$ cat src/rtl/particle_updater.sv
// Single-particle physics step: gravity on velocity, position integration,
// floor/ceiling bounce with damping, then one write-back to particle memory.
module particle_updater #(
  parameter int ADDR_WIDTH            = 2,
  parameter int DATA_WIDTH            = 16,
  parameter int PARTICLE_COUNTER_SIZE = 2,
  parameter int GRAVITY               = 1,
  parameter int POS_MAX               = 200,
  parameter int DAMP_SHIFT            = 1
) (
  input  logic                             clk_in,
  input  logic                             rst_n,
  input  logic                             trigger_update,
  input  logic [DATA_WIDTH-1:0]            particle_in,
  input  logic [PARTICLE_COUNTER_SIZE-1:0] particle_idx,
  output logic [ADDR_WIDTH-1:0]            addr_out,
  output logic [DATA_WIDTH-1:0]            mem_out,
  output logic                             mem_enable,
  output logic                             mem_write_enable,
  output logic                             update_finished,
  output logic                             busy
);

  localparam int HW   = DATA_WIDTH / 2;
  localparam int SW   = HW + 2;
  localparam int VMIN = -(2 ** (HW - 1));
  localparam int VMAX = (2 ** (HW - 1)) - 1;

  typedef enum logic [2:0] {IDLE, VEL, POS, WRITE, DONE} state_t;

  state_t state, next_state;

  logic [DATA_WIDTH-1:0]            part_q;
  logic [PARTICLE_COUNTER_SIZE-1:0] idx_q;
  logic signed [HW-1:0]             v1_q;
  logic [DATA_WIDTH-1:0]            res_q;

  logic signed [HW-1:0]  v_in;
  int                    v_dec;
  logic signed [HW-1:0]  v1_next;
  logic signed [SW-1:0]  s_sum;
  logic signed [HW:0]    v1_ext;
  logic [HW:0]           v1_abs;
  logic [HW:0]           v1_mag;
  logic [DATA_WIDTH-1:0] res_next;

  // State register
  always_ff @(posedge clk_in or negedge rst_n) begin
    if (!rst_n) state <= IDLE;
    else        state <= next_state;
  end

  // Next-state logic; DONE stays until the done pulse has been emitted so
  // that the pulse cycle still reads as busy and IDLE is reached one edge later.
  always_comb begin
    next_state = state;
    busy       = (state != IDLE);
    case (state)
      IDLE:    if (trigger_update) next_state = VEL;
      VEL:     next_state = POS;
      POS:     next_state = WRITE;
      WRITE:   next_state = DONE;
      DONE:    if (update_finished) next_state = IDLE;
      default: next_state = IDLE;
    endcase
  end

  // Gravity with saturation, integration, and bounce resolution
  always_comb begin
    v_in   = part_q[HW-1:0];
    v_dec  = int'(v_in) - GRAVITY;
    if (v_dec < VMIN)      v1_next = HW'(VMIN);
    else if (v_dec > VMAX) v1_next = HW'(VMAX);
    else                   v1_next = HW'(v_dec);

    s_sum  = $signed({2'b00, part_q[DATA_WIDTH-1:HW]}) + SW'(v1_q);
    v1_ext = (HW + 1)'(v1_q);
    v1_abs = v1_ext[HW] ? (HW + 1)'(-v1_ext) : (HW + 1)'(v1_ext);
    v1_mag = v1_abs >> DAMP_SHIFT;

    if (s_sum[SW-1])
      res_next = {HW'(0), v1_mag[HW-1:0]};
    else if (s_sum > SW'(POS_MAX))
      res_next = {HW'(POS_MAX), HW'(-v1_mag)};
    else
      res_next = {s_sum[HW-1:0], v1_q};
  end

  // Datapath registers and registered memory/handshake outputs
  always_ff @(posedge clk_in or negedge rst_n) begin
    if (!rst_n) begin
      part_q           <= '0;
      idx_q            <= '0;
      v1_q             <= '0;
      res_q            <= '0;
      addr_out         <= '0;
      mem_out          <= '0;
      mem_enable       <= 1'b0;
      mem_write_enable <= 1'b0;
      update_finished  <= 1'b0;
    end else begin
      mem_enable       <= 1'b0;
      mem_write_enable <= 1'b0;
      update_finished  <= 1'b0;
      case (state)
        IDLE: if (trigger_update) begin
          part_q <= particle_in;
          idx_q  <= particle_idx;
        end
        VEL:   v1_q  <= v1_next;
        POS:   res_q <= res_next;
        WRITE: begin
          mem_enable       <= 1'b1;
          mem_write_enable <= 1'b1;
          addr_out         <= ADDR_WIDTH'(idx_q);
          mem_out          <= res_q;
        end
        DONE:  update_finished <= !update_finished;
        default: ;
      endcase
    end
  end

endmodule

$ cat config.mk
export PLATFORM = ihp-sg13g2
export DESIGN_NAME = particle_updater
export DESIGN_NICKNAME = d
export VERILOG_FILES = /design/src/rtl/particle_updater.sv
export SDC_FILE = /design/constraint.sdc
export NUM_CORES = 1
export LEC_CHECK = 0
export ABC_AREA = 1
export BUFFER_PORTS_ARGS = -buffer_cell sg13g2_buf_2
export CORE_ASPECT_RATIO = 1.5
export CORE_UTILIZATION = 25
export CTS_CLUSTER_DIAMETER = 200
export CTS_CLUSTER_SIZE = 4
export DETAILED_ROUTE_END_ITERATION = 7
export SYNTH_ARGS = -nofsm -noshare
export SYNTH_HDL_FRONTEND = slang
export SYNTH_SLANG_ARGS = --single-unit
$ cat constraint.sdc
create_clock -name clk_in -period 2 [get_ports clk_in]
set_clock_uncertainty 0.1 [all_clocks]
set_input_delay 0.1 -clock clk_in [delete_from_list [all_inputs] [get_ports clk_in]]
set_output_delay 0.1 -clock clk_in [all_outputs]
set_load 0.005 [all_outputs]
$ cat ihp-sg13g2_excerpts/config.mk
# From ihp-sg13g2/config.mk (excerpt)
# The design's config.mk overrides what is set with ?=.
export DONT_USE_CELLS += \
sg13g2_lgcp_1 \
sg13g2_sighold \
sg13g2_slgcp_1 \
sg13g2_dfrbp_2
export MIN_ROUTING_LAYER    ?= Metal2
export MAX_ROUTING_LAYER    ?= Metal5
$ cat ihp-sg13g2_excerpts/tech.lef
# From ihp-sg13g2/lef/sg13g2_tech.lef (excerpt)
LAYER Metal2
  TYPE ROUTING ;
  DIRECTION VERTICAL ;
  PITCH 0.48 ;
  WIDTH 0.20 ;
END Metal2
LAYER Metal3
  TYPE ROUTING ;
  DIRECTION HORIZONTAL ;
  PITCH 0.42 ;
  WIDTH 0.20 ;
END Metal3
LAYER Metal4
  TYPE ROUTING ;
  DIRECTION VERTICAL ;
  PITCH 0.48 ;
  WIDTH 0.20 ;
END Metal4
LAYER Metal5
  TYPE ROUTING ;
  DIRECTION HORIZONTAL ;
  PITCH 0.42 ;
  WIDTH 0.20 ;
END Metal5
# From ihp-sg13g2/lef/sg13g2_stdcell.lef (excerpt)
SITE CoreSite
  CLASS CORE ;
  SIZE 0.48 BY 3.78 ;
END CoreSite
$ cat ihp-sg13g2_excerpts/setRC.tcl
# From ihp-sg13g2/setRC.tcl (excerpt)
# kohm/um and pF/um, for estimates until the routed wires are extracted.
set_layer_rc -layer Metal2 -resistance 2.53519E-03 -capacitance 1.69121E-04
set_layer_rc -layer Metal3 -resistance 1.54329E-03 -capacitance 1.82832E-04
set_layer_rc -layer Metal4 -resistance 6.31424E-04 -capacitance 1.66454E-04
set_layer_rc -layer Metal5 -resistance 6.84051E-04 -capacitance 8.57431E-05
set_wire_rc -signal -resistance 2.07259E-03 -capacitance 1.73072E-04
set_wire_rc -clock -resistance 2.48603E-03 -capacitance 1.44812E-04
$ cat ihp-sg13g2_excerpts/cells.lib
/* Excerpt of the cell library that the flow read, with its values unchanged. It holds, for a
   selection of cell families, the type with the most total area after synthesis of run 1. It also
   covers part of the worst setup path after synthesis of run 1. Delay tables are given for some
   arcs of that path. The other tables are samples, cut to their first index points. Everything else
   is left out. */
/* ihp-sg13g2/lib/sg13g2_stdcell_typ_1p20V_25C.lib */
library (sg13g2_stdcell_typ_1p20V_25C) {
  delay_model : table_lookup;
  capacitive_load_unit (1,pf);
  leakage_power_unit : "1pW";
  time_unit : "1ns";
  voltage_unit : "1V";
  nom_temperature : 25;
  nom_voltage : 1.2;
  operating_conditions (sg13g2_stdcell_typ_1p20V_25C) {
    process : 1;
    temperature : 25;
    voltage : 1.2;
  }
  power_lut_template (POWER_7x7ds1) {
    variable_1 : input_transition_time;
    variable_2 : total_output_net_capacitance;
  }
  lu_table_template (TIMING_DELAY_7x7ds1) {
    variable_1 : input_net_transition;
    variable_2 : total_output_net_capacitance;
  }
  power_lut_template (passive_POWER_7x1ds1) {
    variable_1 : input_transition_time;
  }
  cell (sg13g2_dfrbpq_1) {
    area : 48.9888;
    cell_leakage_power : 510.516;
    pin (Q) {
      direction : "output";
      function : "IQ";
      max_capacitance : 0.3;
      timing () {
        related_pin : "CLK";
        timing_sense : non_unate;
        timing_type : rising_edge;
        cell_rise (TIMING_DELAY_7x7ds1) {
          index_1 ("0.0186, 0.0966, 0.174, 0.3294, 0.6408, 1.263, 2.5074");
          index_2 ("0.001, 0.0234, 0.039, 0.0648, 0.108, 0.18, 0.3");
          values ( \
            "0.156312, 0.221556, 0.264872, 0.336742, 0.456284, 0.655461, 0.98727", \
            "0.193883, 0.259702, 0.303134, 0.374646, 0.494267, 0.693571, 1.02603", \
            "0.219552, 0.28525, 0.328671, 0.400172, 0.519756, 0.718981, 1.05283", \
            "0.258003, 0.323679, 0.367198, 0.438686, 0.558207, 0.75734, 1.0894", \
            "0.313349, 0.378983, 0.422406, 0.494019, 0.613563, 0.812697, 1.14462", \
            "0.389671, 0.455303, 0.498808, 0.570266, 0.689911, 0.889149, 1.22102", \
            "0.492522, 0.55849, 0.601935, 0.673454, 0.793027, 0.992345, 1.32417" \
          );
        }
      }
    }
    pin (CLK) {
      direction : "input";
      capacitance : 0.00276968;
      internal_power () {
        rise_power (passive_POWER_7x1ds1) {
          index_1 ("0.0186, 0.0966");
          values ( \
            "0.0110468, 0.0106605" \
          );
        }
      }
    }
    pin (D) {
      direction : "input";
      capacitance : 0.00141962;
    }
    pin (RESET_B) {
      direction : "input";
      capacitance : 0.00508666;
    }
    ff (IQ,IQN) {
      clear : "RESET_B'";
      clocked_on : "CLK";
      next_state : "D";
    }
  }
  cell (sg13g2_mux2_1) {
    area : 18.144;
    cell_leakage_power : 246.339;
    pin (X) {
      direction : "output";
      function : "(!S*A0)+(S*A1)";
      max_capacitance : 0.3;
      internal_power () {
        related_pin : "S";
        rise_power (POWER_7x7ds1) {
          index_1 ("0.0186, 0.0966, 0.174");
          index_2 ("0.001, 0.0234");
          values ( \
            "0.00907677, 0.00945737", \
            "0.00898543, 0.00934673", \
            "0.00895423, 0.00924473" \
          );
        }
      }
    }
    pin (A0) {
      direction : "input";
      capacitance : 0.00278055;
    }
    pin (A1) {
      direction : "input";
      capacitance : 0.00288461;
    }
    pin (S) {
      direction : "input";
      capacitance : 0.00505031;
    }
  }
  cell (sg13g2_nand2_1) {
    area : 7.2576;
    cell_leakage_power : 81.2456;
    pin (Y) {
      direction : "output";
      function : "!(A*B)";
      max_capacitance : 0.3;
    }
    pin (A) {
      direction : "input";
      capacitance : 0.00288593;
    }
    pin (B) {
      direction : "input";
      capacitance : 0.00297812;
    }
  }
  cell (sg13g2_nand2b_1) {
    area : 9.072;
    pin (Y) {
      direction : "output";
      function : "!(!A_N*B)";
      max_capacitance : 0.3;
      timing () {
        related_pin : "A_N";
        timing_sense : positive_unate;
        timing_type : combinational;
        cell_rise (TIMING_DELAY_7x7ds1) {
          index_1 ("0.0186, 0.0966, 0.174, 0.3294, 0.6408, 1.263, 2.5074");
          index_2 ("0.001, 0.0234, 0.039, 0.0648, 0.108, 0.18, 0.3");
          values ( \
            "0.0520899, 0.117563, 0.161084, 0.23316, 0.35317, 0.5536, 0.887144", \
            "0.0854411, 0.151485, 0.195193, 0.267197, 0.387421, 0.587662, 0.921631", \
            "0.106475, 0.173123, 0.216762, 0.288729, 0.409, 0.609352, 0.943071", \
            "0.136113, 0.205001, 0.248552, 0.320037, 0.440378, 0.640785, 0.97438", \
            "0.176159, 0.251246, 0.294552, 0.365985, 0.48575, 0.68581, 1.01954", \
            "0.230913, 0.318409, 0.361631, 0.432675, 0.552261, 0.75204, 1.08467", \
            "0.301708, 0.409804, 0.456663, 0.529058, 0.649462, 0.848381, 1.18183" \
          );
        }
      }
    }
    pin (A_N) {
      direction : "input";
      capacitance : 0.00224218;
    }
    pin (B) {
      direction : "input";
      capacitance : 0.00302537;
    }
  }
  cell (sg13g2_nor2_1) {
    area : 7.2576;
    pin (Y) {
      direction : "output";
      function : "!(A+B)";
      max_capacitance : 0.3;
      timing () {
        related_pin : "B";
        timing_sense : negative_unate;
        timing_type : combinational;
        cell_rise (TIMING_DELAY_7x7ds1) {
          index_1 ("0.0186, 0.0966, 0.174, 0.3294, 0.6408, 1.263, 2.5074");
          index_2 ("0.001, 0.0234, 0.039, 0.0648, 0.108, 0.18, 0.3");
          values ( \
            "0.0354437, 0.167884, 0.257977, 0.406183, 0.654438, 1.06774, 1.75696", \
            "0.0583183, 0.203188, 0.293381, 0.442158, 0.690831, 1.10461, 1.79402", \
            "0.0706742, 0.236449, 0.327929, 0.476635, 0.725244, 1.14, 1.82824", \
            "0.0875366, 0.294866, 0.395804, 0.54924, 0.798443, 1.21217, 1.90141", \
            "0.110238, 0.382659, 0.507416, 0.682432, 0.944948, 1.36212, 2.05097", \
            "0.139966, 0.503209, 0.664244, 0.885028, 1.19355, 1.64636, 2.34522", \
            "0.178398, 0.659607, 0.878351, 1.16965, 1.5666, 2.11326, 2.89652" \
          );
        }
      }
    }
    pin (A) {
      direction : "input";
      capacitance : 0.00304068;
    }
    pin (B) {
      direction : "input";
      capacitance : 0.00291906;
    }
  }
}
# Word-level counts from Yosys, hierarchy flattened
# Index checks and enable logic that the tools add are counted.
[totals] regBits=65 latch_bits=0 ramBits=0 romBits=0 input_bits=21 output_inout_bits=22 word_cells=37 memories=0
[classes] n_addsub=4 multipliers=0 div_mod_pow=0 order_cmp=3 eq_ne=6 shifts=0 mux=10 bitwise=0 n_reduce_logical=5
[op_table] operator="16-bit two-way mux" n=2
[op_table] operator="8-bit two-way mux" n=2
[op_table] operator="3-bit case mux with 5 select lines" n=1
[op_table] operator="9-bit by 8-bit adder with 10-bit output" n=1
[op_table] operator="10-bit by 9-bit greater-than comparator with 1-bit output, second input constant" n=1
[op_table] operator="9-bit by 8-bit greater-than comparator with 1-bit output, second input constant" n=1
[op_table] operator="9-bit by 8-bit less-than comparator with 1-bit output, second input constant" n=1
[op_table] operator="9-bit two-way mux" n=1
[op_table] operator="8-bit negator with 9-bit output" n=1
[op_table] operator="8-bit by 2-bit subtractor with 9-bit output, second input constant" n=1
[op_table] operator="8-bit negator" n=1
[op_table] operator="3-bit by 2-bit == test with 1-bit output, second input constant" n=2
[op_table] operator="3-bit two-way mux" n=2
[op_table] operator="2-bit != test, second input constant" n=2
[op_table] operator="2-bit AND reduction" n=2
[op_table] operator="3-bit by 1-bit == test with 1-bit output, second input constant" n=1
[op_table] operator="3-bit == test, second input constant" n=1
[op_table] operator="3-bit zero test" n=1
[op_table] operator="3-bit nonzero test" n=1
[op_table] operator="1-bit two-way mux" n=2
[op_table] operator="1-bit zero test" n=1

# Longest topological paths before layout
# Gate-level depths: netlist of run 1.
[depth] depth_word=5 depth_mapped=17 mapped_depth_nobuf=17

# Worst setup path after synthesis of run 1
# No wires, ideal clock.
[synth_timing] path_type="register -> register" start="register v1_q[0]" end="register res_q[1]" setup_ns=0.119 t_arrival_ns=1.312 required_ns=1.781 slack_ns=0.469 path_stages_with_launch=17 path_buffers=0 period_less_slack_ns=1.531 cell_sequence="dfrbpq_1 nand2_2 o21ai_1 nand2_1 nand2_2 nand2_2 nand3_1 nand3_1 nand2_2 nand2_2 nand2_2 nand3_1 nand2_2 nand2_2 nor2_1 nand2b_1 nand2_1"
[synth_between] elab_chain_cells=5 word_cells_on_any_way=7 cone_classes="3 x add/sub; 1 x order compare; 3 x mux"
[synth_rtl] element="start: declaration" line_no="35" text="logic signed [HW-1:0] v1_q;"
[synth_rtl] element="start signal: assignment" line_no="110" text="VEL: v1_q <= v1_next;"
[synth_rtl] element="8-bit negator with 9-bit output" line_no="78" text="v1_abs = v1_ext[HW] ? (HW + 1)'(-v1_ext) : (HW + 1)'(v1_ext);"
[synth_rtl] element="9-bit two-way mux" line_no="78"
[synth_rtl] element="8-bit negator" line_no="84" text="res_next = {HW'(POS_MAX), HW'(-v1_mag)};"
[synth_rtl] element="16-bit two-way mux" line_no="83" text="else if (s_sum > SW'(POS_MAX))"
[synth_rtl] element="16-bit two-way mux (*)" line_no="81" text="if (s_sum[SW-1])"
[synth_rtl] element="end signal: assignment" line_no="111" text="POS: res_q <= res_next;"
[synth_rtl] element="end: declaration" line_no="36" text="logic [DATA_WIDTH-1:0] res_q;"
# Every way passes the cells marked *; elsewhere a longest branch is shown, timed or not.
# A chain may end at the register's enable or synchronous reset.

# Final worst setup path of run 1
# Ends and elaborated chain as after synthesis.

# The excerpt's cells in the synthesized netlist of run 1
[synth_cells_by_type] cell_type="dfrbpq_1" n=65 area_um2=3184.3
[synth_cells_by_type] cell_type="mux2_1" n=29 area_um2=526.2
[synth_cells_by_type] cell_type="nand2_1" n=61 area_um2=442.7
[synth_cells_by_type] cell_type="nor2_1" n=29 area_um2=210.5
[synth_cells_by_type] cell_type="nand2b_1" n=7 area_um2=63.5
[synth_cells_by_type] cell_type="types not in the excerpt (18)" n=151 area_um2=1389.8
[synth_cells_by_type] cell_type="total" n=342 area_um2=5816.9

# Cell delays on the worst setup path before layout of run 1
# No wires, ideal clock.
[synth_path_start] path_type="register -> register" launch_clock_arrival_ns=0.0000
[synth_path_arcs] cell_type="dfrbpq_1" arc="CLK -> Q" edges="rise -> rise" in_slew_ns=0.0000 fanout=6 load_pF=0.0234 arc_delay_ns=0.2126 t_out_ns=0.2126
[synth_path_arcs] cell_type="nand2_2" arc="A -> Y" edges="rise -> fall" in_slew_ns=0.1033 fanout=2 load_pF=0.0089 arc_delay_ns=0.0709 t_out_ns=0.2834
[synth_path_arcs] cell_type="o21ai_1" arc="A1 -> Y" edges="fall -> rise" in_slew_ns=0.0531 fanout=2 load_pF=0.0080 arc_delay_ns=0.1292 t_out_ns=0.4127
[synth_path_arcs] cell_type="nand2_1" arc="A -> Y" edges="rise -> fall" in_slew_ns=0.1168 fanout=1 load_pF=0.0055 arc_delay_ns=0.0801 t_out_ns=0.4928
[synth_path_arcs] cell_type="nand2_2" arc="A -> Y" edges="fall -> rise" in_slew_ns=0.0603 fanout=2 load_pF=0.0109 arc_delay_ns=0.0475 t_out_ns=0.5402
[synth_path_arcs] cell_type="nand2_2" arc="A -> Y" edges="rise -> fall" in_slew_ns=0.0414 fanout=2 load_pF=0.0057 arc_delay_ns=0.0448 t_out_ns=0.5850
[synth_path_arcs] cell_type="nand3_1" arc="A -> Y" edges="fall -> rise" in_slew_ns=0.0414 fanout=3 load_pF=0.0088 arc_delay_ns=0.0566 t_out_ns=0.6416
[synth_path_arcs] cell_type="nand3_1" arc="A -> Y" edges="rise -> fall" in_slew_ns=0.0616 fanout=1 load_pF=0.0055 arc_delay_ns=0.0866 t_out_ns=0.7282
[synth_path_arcs] cell_type="nand2_2" arc="A -> Y" edges="fall -> rise" in_slew_ns=0.0770 fanout=3 load_pF=0.0115 arc_delay_ns=0.0537 t_out_ns=0.7819
[synth_path_arcs] cell_type="nand2_2" arc="A -> Y" edges="rise -> fall" in_slew_ns=0.0441 fanout=1 load_pF=0.0055 arc_delay_ns=0.0452 t_out_ns=0.8270
[synth_path_arcs] cell_type="nand2_2" arc="A -> Y" edges="fall -> rise" in_slew_ns=0.0337 fanout=6 load_pF=0.0205 arc_delay_ns=0.0543 t_out_ns=0.8813
[synth_path_arcs] cell_type="nand3_1" arc="A -> Y" edges="rise -> fall" in_slew_ns=0.0592 fanout=1 load_pF=0.0055 arc_delay_ns=0.0856 t_out_ns=0.9669
[synth_path_arcs] cell_type="nand2_2" arc="B -> Y" edges="fall -> rise" in_slew_ns=0.0756 fanout=10 load_pF=0.0349 arc_delay_ns=0.1012 t_out_ns=1.0681
[synth_path_arcs] cell_type="nand2_2" arc="A -> Y" edges="rise -> fall" in_slew_ns=0.0909 fanout=5 load_pF=0.0142 arc_delay_ns=0.0817 t_out_ns=1.1498
[synth_path_arcs] cell_type="nor2_1" arc="B -> Y" edges="fall -> rise" in_slew_ns=0.0652 fanout=1 load_pF=0.0023 arc_delay_ns=0.0570 t_out_ns=1.2069
[synth_path_arcs] cell_type="nand2b_1" arc="A_N -> Y" edges="rise -> rise" in_slew_ns=0.0471 fanout=1 load_pF=0.0029 arc_delay_ns=0.0699 t_out_ns=1.2768
[synth_path_arcs] cell_type="nand2_1" arc="A -> Y" edges="rise -> fall" in_slew_ns=0.0294 fanout=1 load_pF=0.0014 arc_delay_ns=0.0352 t_out_ns=1.3119
[synth_path_end] t_arrival_ns=1.3119 required_ns=1.7810 slack_ns=0.4691

==> impl_metrics.py, run 1 <==
metrics = {
    "synth": {
        "ys_seq_area_share_pct": 54.7,
        "ys.flop_type": "dfrbpq_1",
        "syn_area_mm2": 0.00582,
        "synth_cell_types": 23,
        "yosysWarnings": 1,
        "ys_seq_elements": 65,
        "syn-num-nets": 363,
        "synth_cells": 342,
        "synth_most_common_cell": "dfrbpq_1",
        "syn_area_per_cell_um2": 17.0,
        "synth_top_area_share_pct": 54.7,
        "synth_top_area_cell": "dfrbpq_1",
        "synth.area.top_cells": "dfrbpq_1, mux2_1, nand2_1",
        "netlist_top_cells_count": "dfrbpq_1, nand2_1, inv_1",
    },
    "critical_path": {
        "worst_path_max_delay_cell": "dfrbpq_1",
        "crit_type": "reg2reg",
        "worstPathRequired_ns": 2.08,
        "reg2reg_to": "res_q[1]",
        "critPathArrivalTime_ns": 1.84,
        "crit_top_cell": "nand2_2",
        "worstSetupEndpoint": "res_q[1]",
        "timing.rr.start": "v1_q[0]",
        "slowest_delay_ns": 0.25,
        "critPathLaunchType": "register",
        "timing.critical_path.fanout_max": 8,
        "worstSetupEndpointType": "register",
        "regToRegSetupSlack_ns": 0.24,
        "crit_chain": "nand2_2 -> o21ai_1 -> nand2_1 -> nand2_2 -> nand2_2 -> nand3_1 -> nand3_1 -> nand2_2 -> nand2_2 -> nand2_2 -> buf_1 -> nand2b_1 -> nand2b_1 -> nand3_1 -> nand2_1 -> nand2b_1 -> nand2_1",
        "setup.worst_path.start": "v1_q[0]",
        "r2r_cells": 17,
    },
    "clock_network": {
        "clk_pin_slew_worst_paths_ns": 0.03,
        "cts-root-buf": "buf_8",
        "cts_tree": "done",
        "clkLatencyLatePin_ns": 0.30,
        "cts_buffers": 17,
        "clkSinkCount": 65,
        "cts-resized-gates": 0,
        "clockBufferDepth": 2,
        "htreeDepth": 4,
    },
    "drt": {
        "wl_metal4_um": 181,
        "wl_metal3_um": 3810,
        "drc": 0,
        "post_drt_wl_per_cell_um": 21.6,
        "via_count": 2433,
        "drt_pass1_iterations": 4,
        "wl_metal2_um": 5800,
        "wirelength_um": 9790,
        "vias_per_cell": 5.37,
        "drt_iter0_markers": 85,
        "ant_nets": 0,
    },
    "die": {
        "core_area_mm2": 0.0229,
        "start_util_pct": 25.4,
        "die_area_mm2": 0.0354,
        "die_h_um": 222,
        "io_pins": 43,
        "die_x_um": 160,
        "tapCellCount": 0,
        "core.rowCount": 49,
    },
    "status": {
        "status": "complete, but fails checks",
        "violations": "max-fanout violations",
    },
    "sta": {
        "drv_fanout": 1,
        "slew_headroom_pct": 85.9,
        "finalWorstSetupSlack_ns": 0.238,
        "timing.final.crit_period_ns": 1.76,
        "final_hold_viol_count": 0,
        "rsz0062_at_grt": "no",
        "slew_violations": 0,
        "tns_ns": 0,
        "holdWs_ns": 0.177,
        "min_period_over_period_pct": 88.1,
        "setup_viol": 0,
        "tightest_slew_ns": 0.354,
        "max_freq_mhz": 568,
    },
    "placement": {
        "place_congestion": 0.485,
        "io_buffers": 42,
        "hpwl_um": 7800,
        "preCtsSetupSlack_ns": 0.244,
    },
    "cells_and_area": {
        "n_antenna_cell": 0,
        "layout-drive-gt1-share_pct": 16.1,
        "synthToLayoutAreaGrowth_pct": 28.6,
        "fin_util_pct": 32.6,
        "fin_nets": 461,
    },
    "global_route": {
        "grt_pass1_vias": 2501,
        "grt_max_degree": 17,
        "antenna_found_initial": 0,
        "grt_pass1_wl_um": 15700,
        "gr-total-overflow": 0,
        "gr-usage-all-layers_pct": 4.00,
    },
    "run": {
        "max_cap_violations": 0,
    },
    "min_path": {
        "hold_path.class": "reg2reg",
    },
}
==> critical path, delay by kind of cell (launching register included) <==
family / cells / cell delay [ns]
compound gates: 1 / 0.15
simple gates: 15 / 0.97
buf+inv: 1 / 0.18
flops: 1 / 0.25
==> final cells by class <==
type | count | area, um^2
Inverter | 34 | 185
Fill cell | 1523 | 15500
Timing Repair Buffer | 88 | 900
Clock inverter | 15 | 81.6
Sequential cell | 65 | 3180
Clock buffer | 17 | 749
Multi-Input combinational cell | 234 | 2380
==> cells by family (layout without fill, tap and decap cells) <==
kind of cell              count (synthesis)  in the layout  synth area share [%]
and+or+nand+nor                         149            149                  21.0
DFF                                      65             65                  54.7
buffers and inverters                    43            154                  4.34
AOI/OAI and AO/OA                        35             35                  5.64
muxes                                    29             29                  9.05
xor gates and xnor gates                 21             21                  5.24
==> how the worst min path moves through the flow <==
stage | from | endpoint | slack (ns) | cells after the start
floorplan | rst_n | addr_out[0] | 0.1 | 0
global placement | update_finished | update_finished | 0.17 | 1
detailed placement | update_finished | update_finished | 0.18 | 1
CTS | update_finished | update_finished | 0.19 | 1
global route | update_finished | update_finished | 0.19 | 1
finish | update_finished | update_finished | 0.18 | 1
==> placed cells by master, fill, tap and decap left out <==
cell type | netlist | routed
nand2_1 | 61 | 61
buf_2 | 1 | 44
o21ai_1 | 21 | 21
buf_1 | 8 | 24
nor2_2 | 2 | 2
inv_1 | 34 | 49
nand2_2 | 10 | 10
mux2_1 | 29 | 29
dfrbpq_1 | 65 | 65
a21oi_1 | 10 | 10
dlygate4sd3_1 | 0 | 20
and2_1 | 1 | 1
a21o_1 | 2 | 2
nor3_1 | 5 | 5
nand4_1 | 3 | 3
nor4_1 | 1 | 1
xor2_1 | 8 | 8
nor2b_1 | 7 | 7
buf_16 | 0 | 16
nor2_1 | 29 | 29
a22oi_1 | 2 | 2
nand2b_1 | 7 | 7
buf_8 | 0 | 1
nand3b_1 | 1 | 1
nand3_1 | 22 | 22
xnor2_1 | 13 | 13
==> through the flow <==
| stage | std cells | area [um^2] |
|---|---|---|
| after floorplan | 342 | 5820 |
| after global placement | 398 | 6300 |
| after detailed placement | 398 | 6300 |
| after CTS | 450 | 7460 |
| after global routing | 453 | 7480 |
| final | 453 | 7480 |
==> sequential cells by signal, indices dropped and copies added (netlist names) <==
register,count
state,3
res_q,16
idx_q,2
addr_out,2
mem_write_enable,1
mem_out,16
v1_q,8
part_q,16
update_finished,1
==> layer usage <==
layer | up-vias | part of all wire [%] | track usage, %
Metal5 | - | 0 | 0
Metal2 | 1023 | 59 | 11.1
Metal1 | 1374 | - | -
Metal3 | 36 | 39 | 5.63
Metal4 | 0 | 1.8 | 0
==> timing repair <==
item | in CTS | in global routing
endpoints found under the hold margin | 24 | 0
setup buffers | 0 | 3
hold buffers | 20 | 0
endpoints found under the setup margin | 0 | 1
Power of run 1 is not shown: default switching activity piles up to over one toggle a cycle in this logic, so the estimate is an artifact.
==> run 2: changes to the inputs <==
CORE_ASPECT_RATIO = 0.75   (was 1.5)
==> impl_metrics.py, run 2 (same netlist as run 1, synthesis figures left out) <==
metrics = {
    "cells_and_area": {
        "mostFrequentLayoutCell": "dfrbpq_1",
        "n_antenna_cell": 0,
        "synthToLayoutAreaGrowth_pct": 28.6,
        "final_cell_mix": "dfrbpq_1, nand2_1, inv_1",
        "top_regs": "mem_out (16), part_q (16), res_q (16)",
        "fillers": 1453,
        "fin_nets": 461,
        "layout-drive-gt1-share_pct": 16.1,
    },
    "critical_path": {
        "critPathArrivalTime_ns": 1.88,
        "crit_type": "reg2reg",
        "cp_num_buf_inv": 1,
        "crit_chain": "nand2_2 -> o21ai_1 -> nand2_1 -> nand2_2 -> nand2_2 -> nand3_1 -> nand3_1 -> nand2_1 -> nand2_1 -> nand2_1 -> nand2_1 -> nand2_2 -> nand2_2 -> buf_1 -> nand3_1 -> nand2_1 -> nor2b_1 -> nor2_1",
        "slowest_delay_ns": 0.21,
        "timing.critical_path.fanout_max": 7,
        "crit_cells": 18,
        "worst_path_max_delay_cell": "dfrbpq_1",
        "critPathLaunchType": "register",
        "worstSetupEndpointType": "register",
        "crit_top_cell": "nand2_1",
        "worstPathRequired_ns": 2.08,
        "cpLargestDelayFamily": "simple AND/OR/NAND/NOR gates",
        "r2r_cells": 18,
    },
    "die": {
        "die_x_um": 211,
        "core.rowCount": 34,
        "die_h_um": 167,
        "io_pins": 43,
        "tapCellCount": 0,
        "start_util_pct": 25.8,
        "core_area_mm2": 0.0226,
        "die_area_mm2": 0.0353,
    },
    "sta": {
        "max_freq_mhz": 555,
        "drv_fanout": 1,
        "final_hold_viol_count": 0,
        "slew_violations": 0,
        "tightest_slew_ns": 0.316,
        "timing.final.crit_period_ns": 1.80,
        "slew_headroom_pct": 87.4,
        "tns_ns": 0,
        "setup_viol": 0,
        "rsz0062_at_grt": "no",
        "min_period_over_period_pct": 90.0,
    },
    "drt": {
        "drt_pass1_iterations": 4,
        "wl_metal3_um": 5130,
        "drc": 0,
        "vias_per_cell": 5.55,
        "post_drt_wl_per_cell_um": 22.8,
        "wl_metal4_um": 163,
        "wl_metal2_um": 5050,
        "ant_nets": 0,
        "drt_iter0_markers": 152,
        "wirelength_um": 10300,
        "via_count": 2514,
    },
    "clock_network": {
        "clockBufferDepth": 2,
        "cts_buffers": 17,
        "post-cts-setup-buffer-count": 0,
        "clk_pin_slew_worst_paths_ns": 0.03,
        "cts_tree": "done",
        "clkLatencyLatePin_ns": 0.29,
        "cts-root-buf": "buf_8",
        "clkSinkCount": 65,
        "htreeDepth": 4,
    },
    "global_route": {
        "antenna_found_initial": 0,
        "gr-usage-all-layers_pct": 4.21,
        "gr-total-overflow": 0,
        "grt_pass1_vias": 2756,
        "grt_max_degree": 17,
        "grt_pass1_wl_um": 16900,
    },
    "placement": {
        "hpwl_um": 8070,
        "place_congestion": 0.506,
        "io_buffers": 42,
    },
    "min_path": {
        "hold_path.class": "reg2reg",
        "min_path_cells": 1,
    },
    "run": {
        "max_cap_violations": 0,
    },
    "status": {
        "status": "complete, but fails checks",
        "violations": "max-fanout violations",
    },
}
==> run 2: final timing paths <==
kind,startpoint,to,slack (ns)
min,update_finished,update_finished,0.18
max,part_q[8],res_q[5],0.20
max reg2reg,part_q[8],res_q[5],0.20
min reg2reg,update_finished,update_finished,0.18
max in group asynchronous,rst_n,res_q[9],0.99
min in group asynchronous,rst_n,part_q[15],0.32
==> run 2: stage by stage <==
| stage | cell area [um^2] | cells | utilization, % | setup WS [ns] | hold slack, ns |
|---|---|---|---|---|---|
| after CTS | 7480 | 453 | 33.1 | 0.178 | 0.177 |
| after floorplan | 5820 | 342 | - | 0.469 | 0.0970 |
| after global placement | 6320 | 401 | 28.0 | 0.320 | 0.160 |
| after detailed placement | 6320 | 401 | 28.0 | 0.225 | 0.168 |
| after global routing | 7480 | 453 | 33.1 | 0.0130 | 0.194 |
| final | 7480 | 453 | 33.1 | 0.200 | 0.178 |
==> run 2: area by class of cell <==
cell class | instances | area [um^2] | area share (%)
Clock buffer | 17 | 749 | 10.0
Clock inverter | 15 | 81.6 | 1.09
Inverter | 34 | 185 | 2.47
Multi-Input combinational cell | 234 | 2380 | 31.8
Sequential cell | 65 | 3190 | 42.6
Timing Repair Buffer | 88 | 896 | 12.0
==> run 2: repair_timing <==
action,CTS,global route
resized for setup,0,2
hold buffers,20,0
endpoints found under the setup margin,0,2
hold endpoints to repair,22,0
==> run 2: routing by layer <==
metal   up-vias  share of wire, %  global-route usage (%)
Metal1     1374                 -                       -
Metal2     1095                49                    9.48
Metal3       45                50                    7.52
Metal4        0               1.6                       0
Metal5        -                 0                       0
Power of run 2 is left out for the same reason.
==> run 3: changes to the inputs <==
CAP_MARGIN = 20   (was default)
CELL_PAD_IN_SITES_DETAIL_PLACEMENT = 1   (was default)
CELL_PAD_IN_SITES_GLOBAL_PLACEMENT = 2   (was default)
PLACE_DENSITY_LB_ADDON = 0.1   (was default)
clock period = 2.17 ns   (was 2 ns; I/O delays follow)
==> impl_metrics.py, run 3 (same netlist as run 1, synthesis figures left out) <==
metrics = {
    "clock_network": {
        "htreeDepth": 4,
        "clk_pin_slew_worst_paths_ns": 0.03,
        "clockBufferDepth": 2,
        "cts_tree": "done",
        "cts_buffers": 17,
        "clkLatencyLatePin_ns": 0.30,
        "clkSinkCount": 65,
        "cts-root-buf": "buf_8",
    },
    "sta": {
        "final_hold_viol_count": 0,
        "tightest_slew_ns": 0.424,
        "max_freq_mhz": 538,
        "rsz0062_at_grt": "no",
        "slew_headroom_pct": 83.1,
        "min_period_over_period_pct": 85.7,
        "tns_ns": 0,
        "setup_viol": 0,
        "drv_fanout": 1,
        "slew_violations": 0,
        "timing.final.crit_period_ns": 1.86,
    },
    "critical_path": {
        "r2r_cells": 16,
        "critPathLaunchType": "register",
        "regToRegSetupSlack_ns": 0.31,
        "slowest_delay_ns": 0.24,
        "worstSetupEndpointType": "register",
        "crit_top_cell": "nand2_2",
        "setup.worst_path.start": "v1_q[0]",
        "cpLargestDelayFamily": "simple AND/OR/NAND/NOR gates",
        "cp_num_buf_inv": 2,
        "timing.critical_path.fanout_max": 7,
        "reg2reg_to": "res_q[6]",
        "worstPathRequired_ns": 2.25,
        "critPathArrivalTime_ns": 1.93,
        "timing.rr.start": "v1_q[0]",
        "crit_cells": 16,
        "worst_path_max_delay_cell": "dfrbpq_1",
        "crit_chain": "nand2_2 -> o21ai_1 -> nand2_1 -> nand2_2 -> nand2_2 -> nand3_1 -> nand3_1 -> nand2_2 -> nand2_2 -> nand2_2 -> buf_1 -> buf_2 -> nand4_1 -> nand2_1 -> nor2_1 -> nor2b_1",
        "worstSetupEndpoint": "res_q[6]",
        "crit_type": "reg2reg",
    },
    "global_route": {
        "grt_pass1_vias": 2872,
        "gr-usage-all-layers_pct": 4.65,
        "gr-total-overflow": 0,
        "grt_pass1_wl_um": 18400,
        "antenna_found_initial": 0,
        "grt_max_degree": 17,
    },
    "die": {
        "io_pins": 43,
        "start_util_pct": 25.8,
        "core_area_mm2": 0.0226,
        "die_area_mm2": 0.0353,
        "core.rowCount": 34,
        "die_x_um": 211,
        "die_h_um": 167,
        "tapCellCount": 0,
    },
    "status": {
        "status": "complete, but fails checks",
        "violations": "max-fanout violations",
    },
    "min_path": {
        "min_path_cells": 1,
        "hold_path.class": "reg2reg",
    },
    "cells_and_area": {
        "top_regs": "mem_out (16), part_q (16), res_q (16)",
        "fillers": 1592,
        "n_antenna_cell": 0,
        "mostFrequentLayoutCell": "dfrbpq_1",
        "synthToLayoutAreaGrowth_pct": 28.4,
        "layout-drive-gt1-share_pct": 16.4,
        "fin_nets": 459,
        "final_cell_mix": "dfrbpq_1, nand2_1, inv_1",
    },
    "drt": {
        "drt_iter0_markers": 73,
        "drc": 0,
        "wirelength_um": 11300,
        "via_count": 2447,
        "vias_per_cell": 5.43,
        "post_drt_wl_per_cell_um": 25.0,
        "ant_nets": 0,
        "drt_pass1_iterations": 4,
    },
    "placement": {
        "io_buffers": 42,
        "hpwl_um": 8980,
        "place_congestion": 0.455,
    },
    "run": {
        "max_cap_violations": 0,
    },
}
## run 3: stage by stage
step | std cells | hold slack (ns) | cell area, um^2 | util [%] | setup slack [ns]
2_1_floorplan | 342 | 0.106 | 5820 | - | 0.639
3_3_place_gp | 398 | 0.174 | 6300 | 27.9 | 0.260
3_5_place_dp | 398 | 0.169 | 6300 | 27.9 | 0.214
4_1_cts | 450 | 0.178 | 7460 | 33.0 | 0.214
5_1_grt | 451 | 0.187 | 7470 | 33.1 | 0.0271
6_report | 451 | 0.176 | 7470 | 33.1 | 0.311
## run 3: area by class of cell
type	instances	area, um^2	share of cell area [%]
Clock inverter	15	81.6	1.09
Clock buffer	17	749	10.0
Timing Repair Buffer	86	887	11.9
Sequential cell	65	3180	42.6
Inverter	34	185	2.48
Multi-Input combinational cell	234	2380	31.9
## run 3: how the worst min path moves through the flow
stage                      endpoint            start
floorplan               addr_out[0]            rst_n
global placement    update_finished  update_finished
detailed placement  update_finished  update_finished
CTS                 update_finished  update_finished
global route        update_finished  update_finished
finish              update_finished  update_finished
## run 3: timing repair
action,CTS,global route
setup endpoints to repair,0,7
setup buffers,0,1
hold buffers,20,0
gates resized for setup,0,1
hold endpoints to repair,21,0
## run 3: worst reg2reg max path: stages (launching register included)
cell and delay [ns]:
dfrbpq_1 0.24, nand2_2 0.08, o21ai_1 0.17, nand2_1 0.09, nand2_2 0.05, nand2_2 0.05
nand3_1 0.07, nand3_1 0.10, nand2_2 0.06, nand2_2 0.05, nand2_2 0.04, buf_1 0.15
buf_2 0.16, nand4_1 0.16, nand2_1 0.06, nor2_1 0.05, nor2b_1 0.05
## run 3: per-layer routing
layer	track usage, %	routed length (um)	vias up
Metal1	-	-	1377
Metal2	10.2	5590	1070
Metal3	8.54	5680	0
Metal4	0	0	0
Metal5	0	0	-
Power of run 3 is left out for the same reason.
